$ cat src/rtl/riscv_pkg.sv
// riscv_pkg: shared RV32IM encodings for decode, execute and writeback
package riscv_pkg;
   localparam int XLEN = 32;
   typedef enum logic [3:0] {
      ALU_ADD    = 4'd0,
      ALU_SUB    = 4'd1,
      ALU_SLL    = 4'd2,
      ALU_SLT    = 4'd3,
      ALU_SLTU   = 4'd4,
      ALU_XOR    = 4'd5,
      ALU_SRL    = 4'd6,
      ALU_SRA    = 4'd7,
      ALU_OR     = 4'd8,
      ALU_AND    = 4'd9,
      ALU_PASSB  = 4'd10,
      ALU_MUL    = 4'd11,
      ALU_MULH   = 4'd12,
      ALU_MULHSU = 4'd13,
      ALU_MULHU  = 4'd14,
      ALU_NOP    = 4'd15
   } alu_sel_e;
   typedef enum logic [2:0] {
      BR_EQ  = 3'b000,
      BR_NE  = 3'b001,
      BR_LT  = 3'b100,
      BR_GE  = 3'b101,
      BR_LTU = 3'b110,
      BR_GEU = 3'b111
   } br_type_e;
   typedef enum logic [1:0] {
      WB_MEM = 2'd0,
      WB_ALU = 2'd1,
      WB_PC4 = 2'd2
   } wb_sel_e;
   typedef enum logic [1:0] {
      MUL_IDLE = 2'd0,
      MUL_BUSY = 2'd1,
      MUL_DONE = 2'd2
   } mul_state_e;
endpackage

$ cat src/rtl/mul_iter.sv
// mul_iter: 32-step shift-add multiplier on magnitudes with sign fix-up in DONE
module mul_iter
   import riscv_pkg::*;
(
   input  logic            clk,
   input  logic            rst,
   input  logic            start,
   input  logic            flush,
   input  logic [3:0]      op,
   input  logic [XLEN-1:0] a,
   input  logic [XLEN-1:0] b,
   output logic            busy,
   output logic            done,
   output logic [XLEN-1:0] result
);
   mul_state_e state, state_nx;
   logic [4:0] cnt;
   logic [2*XLEN-1:0] prod, fixed;
   logic [XLEN-1:0] mag_a;
   logic [XLEN:0] sum;
   logic neg, hi, sa, sb;

   // sign flags, one shift-add step and the signed result selection
   always_comb begin
      sa = a[XLEN-1] & (op != ALU_MULHU);
      sb = b[XLEN-1] & (op == ALU_MUL || op == ALU_MULH);
      sum = {1'b0, prod[2*XLEN-1:XLEN]} + {1'b0, prod[0] ? mag_a : '0};
      fixed = neg ? -prod : prod;
      result = hi ? fixed[2*XLEN-1:XLEN] : fixed[XLEN-1:0];
      busy = state == MUL_BUSY;
      done = state == MUL_DONE;
   end

   // next state: flush always returns to IDLE
   always_comb begin
      state_nx = flush ? MUL_IDLE :
                 (state == MUL_IDLE && start) ? MUL_BUSY :
                 (state == MUL_BUSY && cnt == 5'd0) ? MUL_DONE :
                 (state == MUL_DONE) ? MUL_IDLE : state;
   end

   // state register
   always_ff @(posedge clk or posedge rst) begin
      if (rst) state <= MUL_IDLE;
      else state <= state_nx;
   end

   // operand latch on accept, then one product step per BUSY cycle
   always_ff @(posedge clk or posedge rst) begin
      if (rst) begin
         cnt <= '0;
         prod <= '0;
         mag_a <= '0;
         neg <= 1'b0;
         hi <= 1'b0;
      end else if (state == MUL_IDLE && start && !flush) begin
         cnt <= 5'd31;
         mag_a <= sa ? -a : a;
         prod <= {{XLEN{1'b0}}, sb ? -b : b};
         neg <= sa ^ sb;
         hi <= op != ALU_MUL;
      end else if (state == MUL_BUSY) begin
         cnt <= cnt - 5'd1;
         prod <= {sum, prod[XLEN-1:1]};
      end
   end
endmodule

$ cat src/rtl/ex_stage.sv
// ex_stage: forwarding, ALU, branch resolution, multiplier and EX/MEM register
module ex_stage
   import riscv_pkg::*;
(
   input  logic            clk,
   input  logic            rst,
   input  logic            ex_we,
   input  logic [XLEN-1:0] ex_pc,
   input  logic [XLEN-1:0] ex_DataA,
   input  logic [XLEN-1:0] ex_DataB,
   input  logic [XLEN-1:0] ex_imm,
   input  logic [4:0]      ex_rs1,
   input  logic [4:0]      ex_rs2,
   input  logic [4:0]      ex_rd,
   input  logic            ex_ASel,
   input  logic            ex_BSel,
   input  logic [3:0]      ex_ALUSel,
   input  logic [2:0]      ex_BrType,
   input  logic            ex_Branch,
   input  logic            ex_Jump,
   input  logic            ex_BrUn,
   input  logic            ex_MemRW,
   input  logic            ex_RegWEn,
   input  logic [1:0]      ex_WBSel,
   input  logic            ex_flush,
   input  logic [4:0]      mem_fwd_rd,
   input  logic [4:0]      wb_fwd_rd,
   input  logic            mem_fwd_en,
   input  logic            wb_fwd_en,
   input  logic [XLEN-1:0] mem_fwd_data,
   input  logic [XLEN-1:0] wb_fwd_data,
   output logic            ex_stall,
   output logic            ex_PCSel,
   output logic [XLEN-1:0] ex_target,
   output logic            mem_we,
   output logic            mem_RegWEn,
   output logic            mem_MemRW,
   output logic [1:0]      mem_WBSel,
   output logic [4:0]      mem_rd,
   output logic [XLEN-1:0] mem_alu,
   output logic [XLEN-1:0] mem_DataB,
   output logic [XLEN-1:0] mem_pc4
);
   logic [XLEN-1:0] fwd_a, fwd_b, op_a, op_b, alu, mul_res;
   logic is_mul, mul_start, mul_busy, mul_done, br_eq, br_lt, taken, fire;

   // operand forwarding, MEM over WB, x0 never forwarded
   always_comb begin
      fwd_a = (mem_fwd_en && mem_fwd_rd != 5'd0 && mem_fwd_rd == ex_rs1) ? mem_fwd_data :
              (wb_fwd_en && wb_fwd_rd != 5'd0 && wb_fwd_rd == ex_rs1) ? wb_fwd_data : ex_DataA;
      fwd_b = (mem_fwd_en && mem_fwd_rd != 5'd0 && mem_fwd_rd == ex_rs2) ? mem_fwd_data :
              (wb_fwd_en && wb_fwd_rd != 5'd0 && wb_fwd_rd == ex_rs2) ? wb_fwd_data : ex_DataB;
      op_a = ex_ASel ? ex_pc : fwd_a;
      op_b = ex_BSel ? ex_imm : fwd_b;
   end

   // single-cycle ALU; multiply codes return the multiplier result
   always_comb begin
      case (ex_ALUSel)
         ALU_ADD:   alu = op_a + op_b;
         ALU_SUB:   alu = op_a - op_b;
         ALU_SLL:   alu = op_a << op_b[4:0];
         ALU_SLT:   alu = {{(XLEN-1){1'b0}}, $signed(op_a) < $signed(op_b)};
         ALU_SLTU:  alu = {{(XLEN-1){1'b0}}, op_a < op_b};
         ALU_XOR:   alu = op_a ^ op_b;
         ALU_SRL:   alu = op_a >> op_b[4:0];
         ALU_SRA:   alu = $unsigned($signed(op_a) >>> op_b[4:0]);
         ALU_OR:    alu = op_a | op_b;
         ALU_AND:   alu = op_a & op_b;
         ALU_PASSB: alu = op_b;
         ALU_MUL, ALU_MULH, ALU_MULHSU, ALU_MULHU: alu = mul_res;
         default:   alu = '0;
      endcase
   end

   // branch compare, stall and redirect
   always_comb begin
      br_eq = fwd_a == fwd_b;
      br_lt = ex_BrUn ? fwd_a < fwd_b : $signed(fwd_a) < $signed(fwd_b);
      case (ex_BrType)
         BR_EQ:          taken = br_eq;
         BR_NE:          taken = !br_eq;
         BR_LT, BR_LTU:  taken = br_lt;
         BR_GE, BR_GEU:  taken = !br_lt;
         default:        taken = 1'b0;
      endcase
      is_mul = ex_ALUSel inside {ALU_MUL, ALU_MULH, ALU_MULHSU, ALU_MULHU};
      mul_start = ex_we & is_mul & !mul_busy & !mul_done;
      ex_stall = !ex_flush & (mul_start | (ex_we & is_mul & mul_busy));
      fire = ex_we & !ex_flush & !ex_stall;
      ex_PCSel = fire & (ex_Jump | (ex_Branch & taken));
      ex_target = {alu[XLEN-1:1], 1'b0};
   end

   mul_iter u_mul (
      .clk    (clk),
      .rst    (rst),
      .start  (mul_start),
      .flush  (ex_flush),
      .op     (ex_ALUSel),
      .a      (op_a),
      .b      (op_b),
      .busy   (mul_busy),
      .done   (mul_done),
      .result (mul_res)
   );

   // EX/MEM register: capture on fire, otherwise bubble with data held
   always_ff @(posedge clk or posedge rst) begin
      if (rst) begin
         mem_we <= 1'b0;
         mem_RegWEn <= 1'b0;
         mem_MemRW <= 1'b0;
         mem_WBSel <= '0;
         mem_rd <= '0;
         mem_alu <= '0;
         mem_DataB <= '0;
         mem_pc4 <= '0;
      end else if (fire) begin
         mem_we <= 1'b1;
         mem_RegWEn <= ex_RegWEn;
         mem_MemRW <= ex_MemRW;
         mem_WBSel <= ex_WBSel;
         mem_rd <= ex_rd;
         mem_alu <= alu;
         mem_DataB <= fwd_b;
         mem_pc4 <= ex_pc + 32'd4;
      end else begin
         mem_we <= 1'b0;
         mem_RegWEn <= 1'b0;
         mem_MemRW <= 1'b0;
      end
   end
endmodule

$ cat config.mk
export PLATFORM = asap7
export DESIGN_NAME = ex_stage
export DESIGN_NICKNAME = d
export VERILOG_FILES = /design/src/rtl/riscv_pkg.sv /design/src/rtl/mul_iter.sv /design/src/rtl/ex_stage.sv
export SDC_FILE = /design/constraint.sdc
export NUM_CORES = 2
export LEC_CHECK = 0
export BUFFER_PORTS_ARGS = -buffer_cell BUFx2_ASAP7_75t_R
export CAP_MARGIN = 20
export CORE_UTILIZATION = 55
export CORNER = WC
export CTS_CLUSTER_SIZE = 10
export DETAILED_ROUTE_END_ITERATION = 7
export PLACE_DENSITY = 0.76
export SLEW_MARGIN = 20
export SYNTH_ARGS = -nofsm -noshare
export SYNTH_HDL_FRONTEND = slang
export SYNTH_HIERARCHICAL = 1
export SYNTH_MINIMUM_KEEP_SIZE = 0
export SYNTH_SLANG_ARGS = --single-unit
export TNS_END_PERCENT = 1
$ cat constraint.sdc
# times in ps, capacitances in fF
create_clock -name clk -period 1260 [get_ports clk]
set_clock_uncertainty 5 [all_clocks]
set_input_delay 63 -clock clk [delete_from_list [all_inputs] [get_ports clk]]
set_output_delay 63 -clock clk [all_outputs]
set_load 2 [all_outputs]
Yosys cells after proc, flatten, opt, wreduce, memory -nomap -nowiden
Cells that the tools add are included.

Add/subtract/negate cells: 8. Multipliers: 0. Divide/modulo/power cells: 0. Magnitude comparators: 4. Equality and inequality tests: 28. Shift-type cells: 3. Multiplexer cells: 25. Bitwise gates (word level): 17. Reduce and logical (&&, ||, !) cells: 28.

Operator list (count): one-hot mux 32 bit (12 select lines) (1); two-way mux 32 bit (10); two-way mux 64 bit (3); less-than comparator 32 bit (4); negator 32 bit (2); negator 64 bit (1); adder 32 x 32 -> 33 bit (1); adder 32 x 3 -> 32 bit (second input constant) (1); adder 32 bit (1); bitwise AND 32 bit (1); equality test 32 bit (1); OR 32 bit (1); << shifter 32 x 5 -> 32 bit (1); >> shifter 32 x 5 -> 32 bit (1); >>> shifter 32 x 5 -> 32 bit (1); subtractor 32 bit (1); bitwise XOR 32 bit (1); equality test 4 bit (second input constant) (7); equality test 5 bit (4); equality test 4 x 3 -> 1 bit (second input constant) (4); equality test 3 bit (second input constant) (4); bitwise AND 1 bit (11); two-way mux 5 bit (2); nonzero test 5 bit (2); 23 further kinds (47).

Register bits after elaboration: 211. Latch bits: 0. Bits in writable memories: 0. Memory bits (read-only): 0. Input bits: 239. Output and inout bits: 140. Logic and storage cells: 127. Memories kept: 0.

Depth between registers and ports, before layout
Depth in word-level cells: 12. Mapped depth: 23. Mapped depth without buffers: 17.

Hierarchy
The synthesis kept the hierarchy.

By module, submodules not included: ex_stage (instances 1, cells each 3056, area an instance 367.256 µm², seq. area each 40.182 µm²); mul_iter (instances 1, cells each 1398, area an instance 174.829 µm², seq. area each 39.803 µm²).

Worst setup path before layout
No wires, ideal clock.

Path kind: input to register. Start: input port wb_fwd_rd[3]. End: register u_mul.prod[27]. Setup time: 34.7 ps. Data arrival time: 1129.9 ps. Data required time: 1220.3 ps. Slack: 90.4 ps. Stages on the path: 20. Buffers on the path: 6. Cell sequence: BUFx6f XNOR2x2 AND4x1 BUFx2 BUFx2 AO31x2 AO31x2 AND2x2 INVx1 BUFx2 BUFx2 BUFx2 OR5x1 OR4x1 OR4x1 OR3x1 OR5x1 OA21x2 XOR2x2 AO21x1.

Cells in the longest elaborated chain, start to end: 9. Elaborated cells on any way between the ends: 11. Those cells by class: 1 x add/sub; 1 x eq/ne; 5 x mux; 1 x bitwise; 3 x reduce/logical.

RTL lines: start, declared (line ex_stage.sv:27) `input logic [4:0] wb_fwd_rd,`; nonzero test 5 bit (line ex_stage.sv:52) `(wb_fwd_en && wb_fwd_rd != 5'd0 && wb_fwd_rd == ex_rs2) ? wb_fwd_data : ex_DataB;`; logical AND 1 bit (line ex_stage.sv:52); logical AND 1 bit (*) (line ex_stage.sv:52); two-way mux 32 bit (*) (line ex_stage.sv:52); two-way mux 32 bit (*) (line ex_stage.sv:51) `fwd_b = (mem_fwd_en && mem_fwd_rd != 5'd0 && mem_fwd_rd == ex_rs2) ? mem_fwd_data :`; two-way mux 32 bit (*) (line ex_stage.sv:54) `op_b = ex_BSel ? ex_imm : fwd_b;`; named net op_b[3] (line ex_stage.sv:44) `logic [XLEN-1:0] fwd_a, fwd_b, op_a, op_b, alu, mul_res;`; negator 32 bit (*) (line mul_iter.sv:59) `prod <= {{XLEN{1'b0}}, sb ? -b : b};`; two-way mux 32 bit (*) (line mul_iter.sv:59); two-way mux 64 bit (*) (line mul_iter.sv:56) `end else if (state == MUL_IDLE && start && !flush) begin`; end signal, assigned (line mul_iter.sv:59); end signal, assigned (line mul_iter.sv:64) `prod <= {sum, prod[XLEN-1:1]};`; end, declared (line mul_iter.sv:18) `logic [2*XLEN-1:0] prod, fixed;`.

The timed path passes the listed nets; every way through them passes the cells marked *. A chain may end at the register's enable or synchronous reset.

Worst setup path in the final report
Start: register u_mul.prod[0]. End: output port ex_target[24].

Cells in the longest elaborated chain, start to end: 4.

RTL lines: negator 64 bit (line mul_iter.sv:28) `fixed = neg ? -prod : prod;`; two-way mux 64 bit (line mul_iter.sv:28); two-way mux 32 bit (line mul_iter.sv:29) `result = hi ? fixed[2*XLEN-1:XLEN] : fixed[XLEN-1:0];`; named net mul_res[24] (line ex_stage.sv:44); one-hot mux 32 bit (12 select lines) (line ex_stage.sv:59) `case (ex_ALUSel)`; end, declared (line ex_stage.sv:34) `output logic [XLEN-1:0] ex_target,`.

The timed path passes the listed nets, and every way through them passes these cells.

==> results.py <==
metrics = {
    "outcome": {
        "status": "finished, final reports clean",
    },
    "cells_and_area": {
        "fin_cells": 5102,
        "fillers": 5326,
        "stdcell_area_sq_um": 578,
        "drive_above_1_share_pct": 43.2,
        "diodes": 0,
        "final_common_cell": "BUFx2",
        "area_delta_synth_final_pct": 6.60,
        "multi_input_area_sq_um": 416,
        "regArea_sq_um": 80.0,
        "final_cell_mix": "497 x BUFx2, 359 x AO21x1, 305 x INVx1",
        "finalNetCount": 5055,
    },
    "floorplanning": {
        "initial_core_util_pct": 55.7,
        "dieArea_sq_mm": 0.00112,
        "die_w_um": 33.4,
        "die_y_um": 33.4,
        "core_area_sq_um": 972,
        "rows": 115,
        "io-pin-count": 379,
    },
    "timing": {
        "worstMarginPinSlew_ps": 255,
        "timing.setup.tns_ps": 0,
        "max_freq_mhz": 819,
        "hold_violations": 0,
        "drv_slew": 0,
        "setup_violations": 0,
        "slew-limit-headroom_pct": 20.2,
        "rsz0062_at_grt": "false",
        "fin_crit_sh_pct": 97.0,
        "finalCriticalPeriod_ps": 1222,
    },
    "setup_path": {
        "cp_common_cell": "AO221x1",
        "max_stage_delay_ps": 128,
        "critPathArrivalTime_ps": 1154,
        "cp_top_family": "simple AND/OR/NAND/NOR gates",
        "endpoint_kind": "output pin",
        "path_class": "reg -> out",
        "regToRegSetupSlack_ps": 222,
        "critPathBufInv": 2,
        "crit_path_start_kind": "flip-flop",
        "required_ps": 1192,
        "path_cells": "AND5x1 -> AND5x1 -> BUFx2 -> AND4x1 -> AND3x1 -> AO21x1 -> OA21x2 -> XOR2x2 -> OA21x2 -> AO221x1 -> AO221x1 -> AO221x1 -> OR3x1 -> OR2x2 -> BUFx2",
        "crit_fanout": 13,
        "worst_path_max_delay_cell": "DFFASRHQNx1",
    },
    "min_path": {
        "hold_path_class": "in -> reg",
    },
    "global_route": {
        "first_global_vias": 41200,
        "overflow": 0,
        "grt_pass1_wl_mm": 26.0,
        "grt_start_max_net_pins": 74,
        "track_usage_pct": 19.0,
    },
    "synth": {
        "synth_xor_area_share_pct": 8.32,
        "syn_inst": 4454,
        "synth_top_cell_by_area": "DFFASRHQNx1",
        "synth_cell_types": 54,
        "synth_warnings": 33,
        "synth_compound_area_share_pct": 39.6,
        "ys_seq_area_share_pct": 14.8,
        "async_reset_ff_share_pct": 100,
        "synth_ff_type": "DFFASRHQNx1",
        "synth_top_area_share_pct": 14.8,
        "syn_avg_cell_area_sq_um": 0.122,
        "synth_simple_gate_area_share_pct": 26.9,
        "ys_seq_elements": 211,
        "synth_comb_area_leader": "compound AO/OA/AOI/OAI gates",
        "synth.area.top_cells": "DFFASRHQNx1 15%, AO31x2 6.6%, AO21x1 5.8%",
        "synthAdderAreaFrac_pct": 1.90,
        "syn_area_sq_um": 542,
    },
    "place": {
        "place_congestion": 0.724,
        "dpl.hpwl_mm": 15.1,
        "io_buffers": 377,
        "dp.cells": 5008,
        "dpl_cell_area_sq_um": 564,
    },
    "power": {
        "p_total_mw": 1.32,
        "ir_drop_uv": 1590,
        "p_leak_nw": 5840,
        "p_per_area_mw_per_mm2": 2290,
    },
    "clock_network": {
        "clkSinkCount": 211,
        "clock_path_buffers": 3,
        "insertion_delay_ps": 148,
        "root_buffer": "BUFx8",
        "path_clk_slew_ps": 18,
        "htree_levels": 1,
        "tritoncts": "built",
        "cts_buffers": 25,
        "postCtsSetupRepairBufs": 0,
    },
    "detailed_routing": {
        "viasPerCell": 9.67,
        "drt-wirelength-per-cell_um": 3.65,
        "first_pass_iters": 5,
        "wirelength_mm": 18.6,
        "drc_errors": 0,
        "drtIter0Drc": 1672,
        "vias": 49300,
        "ant_nets": 0,
    },
    "run": {
        "maxCapViolations": 0,
    },
}
sequential cells by signal, summed over array words and instances, names as in the netlist:
| register | flops |
|---|---|
| u_mul/state | 2 |
| mem_MemRW | 1 |
| mem_pc4 | 32 |
| u_mul/neg | 1 |
| u_mul/prod | 64 |
| mem_rd | 5 |
| u_mul/hi | 1 |
| mem_we | 1 |
| mem_WBSel | 2 |
| mem_DataB | 32 |
| u_mul/cnt | 5 |
| u_mul/mag_a | 32 |
| mem_alu | 32 |
| mem_RegWEn | 1 |
tightest hold or removal path, delay by kind of cell:
family                    cells  cell delay, ps
buffers and inverters         1              32
AOI/OAI and AO/OA             1              34
xor gates and xnor gates      1              45
layout make-up:
cell class | instances | area share, %
Tap cell | 288 | 1.45
Clock buffer | 26 | 1.34
Sequential cell | 211 | 13.8
Timing Repair Buffer | 543 | 7.28
Inverter | 320 | 2.48
Clock inverter | 2 | 0.0454
Multi-Input combinational cell | 3500 | 72.0
Tie cell | 212 | 1.60
routing by layer:
layer	up-vias	global-route usage [%]	wire [um]
M2	26400	40.1	5430
M1	16900	-	-
M3	5226	37.4	8610
M7	-	0.155	29
M5	75	6.07	1030
M4	787	9.41	3460
M6	6	0.249	76
power breakdown:
group / internal, mW / total, mW / switching [mW]
registers: 0.204 / 0.291 / 0.0873
logic: 0.426 / 0.859 / 0.428
clock network: 0.104 / 0.171 / 0.0675
total: 0.733 / 1.32 / 0.583
worst paths after layout:
path                                     from       endpoint  cells past startpoint
worst min register to register     mem_pc4[6]     mem_pc4[6]                      1
worst min-delay path                ex_pc[17]    mem_pc4[17]                      3
worst max-delay path            u_mul/prod[0]  ex_target[24]                     15
min in group asynchronous                 rst    mem_alu[13]                      4
max in group asynchronous                 rst  u_mul/prod[5]                      5
worst max register to register  u_mul/prod[0]    mem_alu[24]                     15
Yosys cell counts (38+ instances only):
cell         count
BUFx2          381
AO21x1         359
INVx1          314
NAND2x1        299
OA21x2         293
AND2x2         277
OR3x1          243
DFFASRHQNx1    211
AND3x1         194
XNOR2x2        173
AO31x2         153
AND4x1         133
OA31x2         122
OR2x2          115
OAI21x1        113
AO221x1        110
XOR2x2         107
OA211x2        105
OR4x1           93
NOR2x1          79
MAJx2           74
AOI21x1         65
AOI211x1        46
AOI22x1         43
OAI22x1         38
cell families (layout without fill, tap and decap cells):
logic type | after synthesis | count (layout)
AOI/OAI and AO/OA | 1586 | 1586
and+or+nand+nor | 1556 | 1556
buffers and inverters | 740 | 891
xor gates and xnor gates | 281 | 281
DFF | 211 | 211
adders and majority gates | 77 | 77
other | 3 | 212
stage by stage:
stage	utilization (%)	hold slack, ps	setup WS (ps)
after floorplan	-	66.8	90.4
after global placement	58.0	78.3	103
after detailed placement	58.0	79.4	92.3
after CTS	59.3	2.24	52.8
after global routing	59.4	3.75	19.6
final	59.4	4.13	38.3
what timing repair did:
action,in CTS,in global routing
hold buffers,60,0
hold endpoints to repair,127,0
endpoints found under the setup margin,0,0
gates resized for setup,0,0
(Power assumes the default switching activity.)
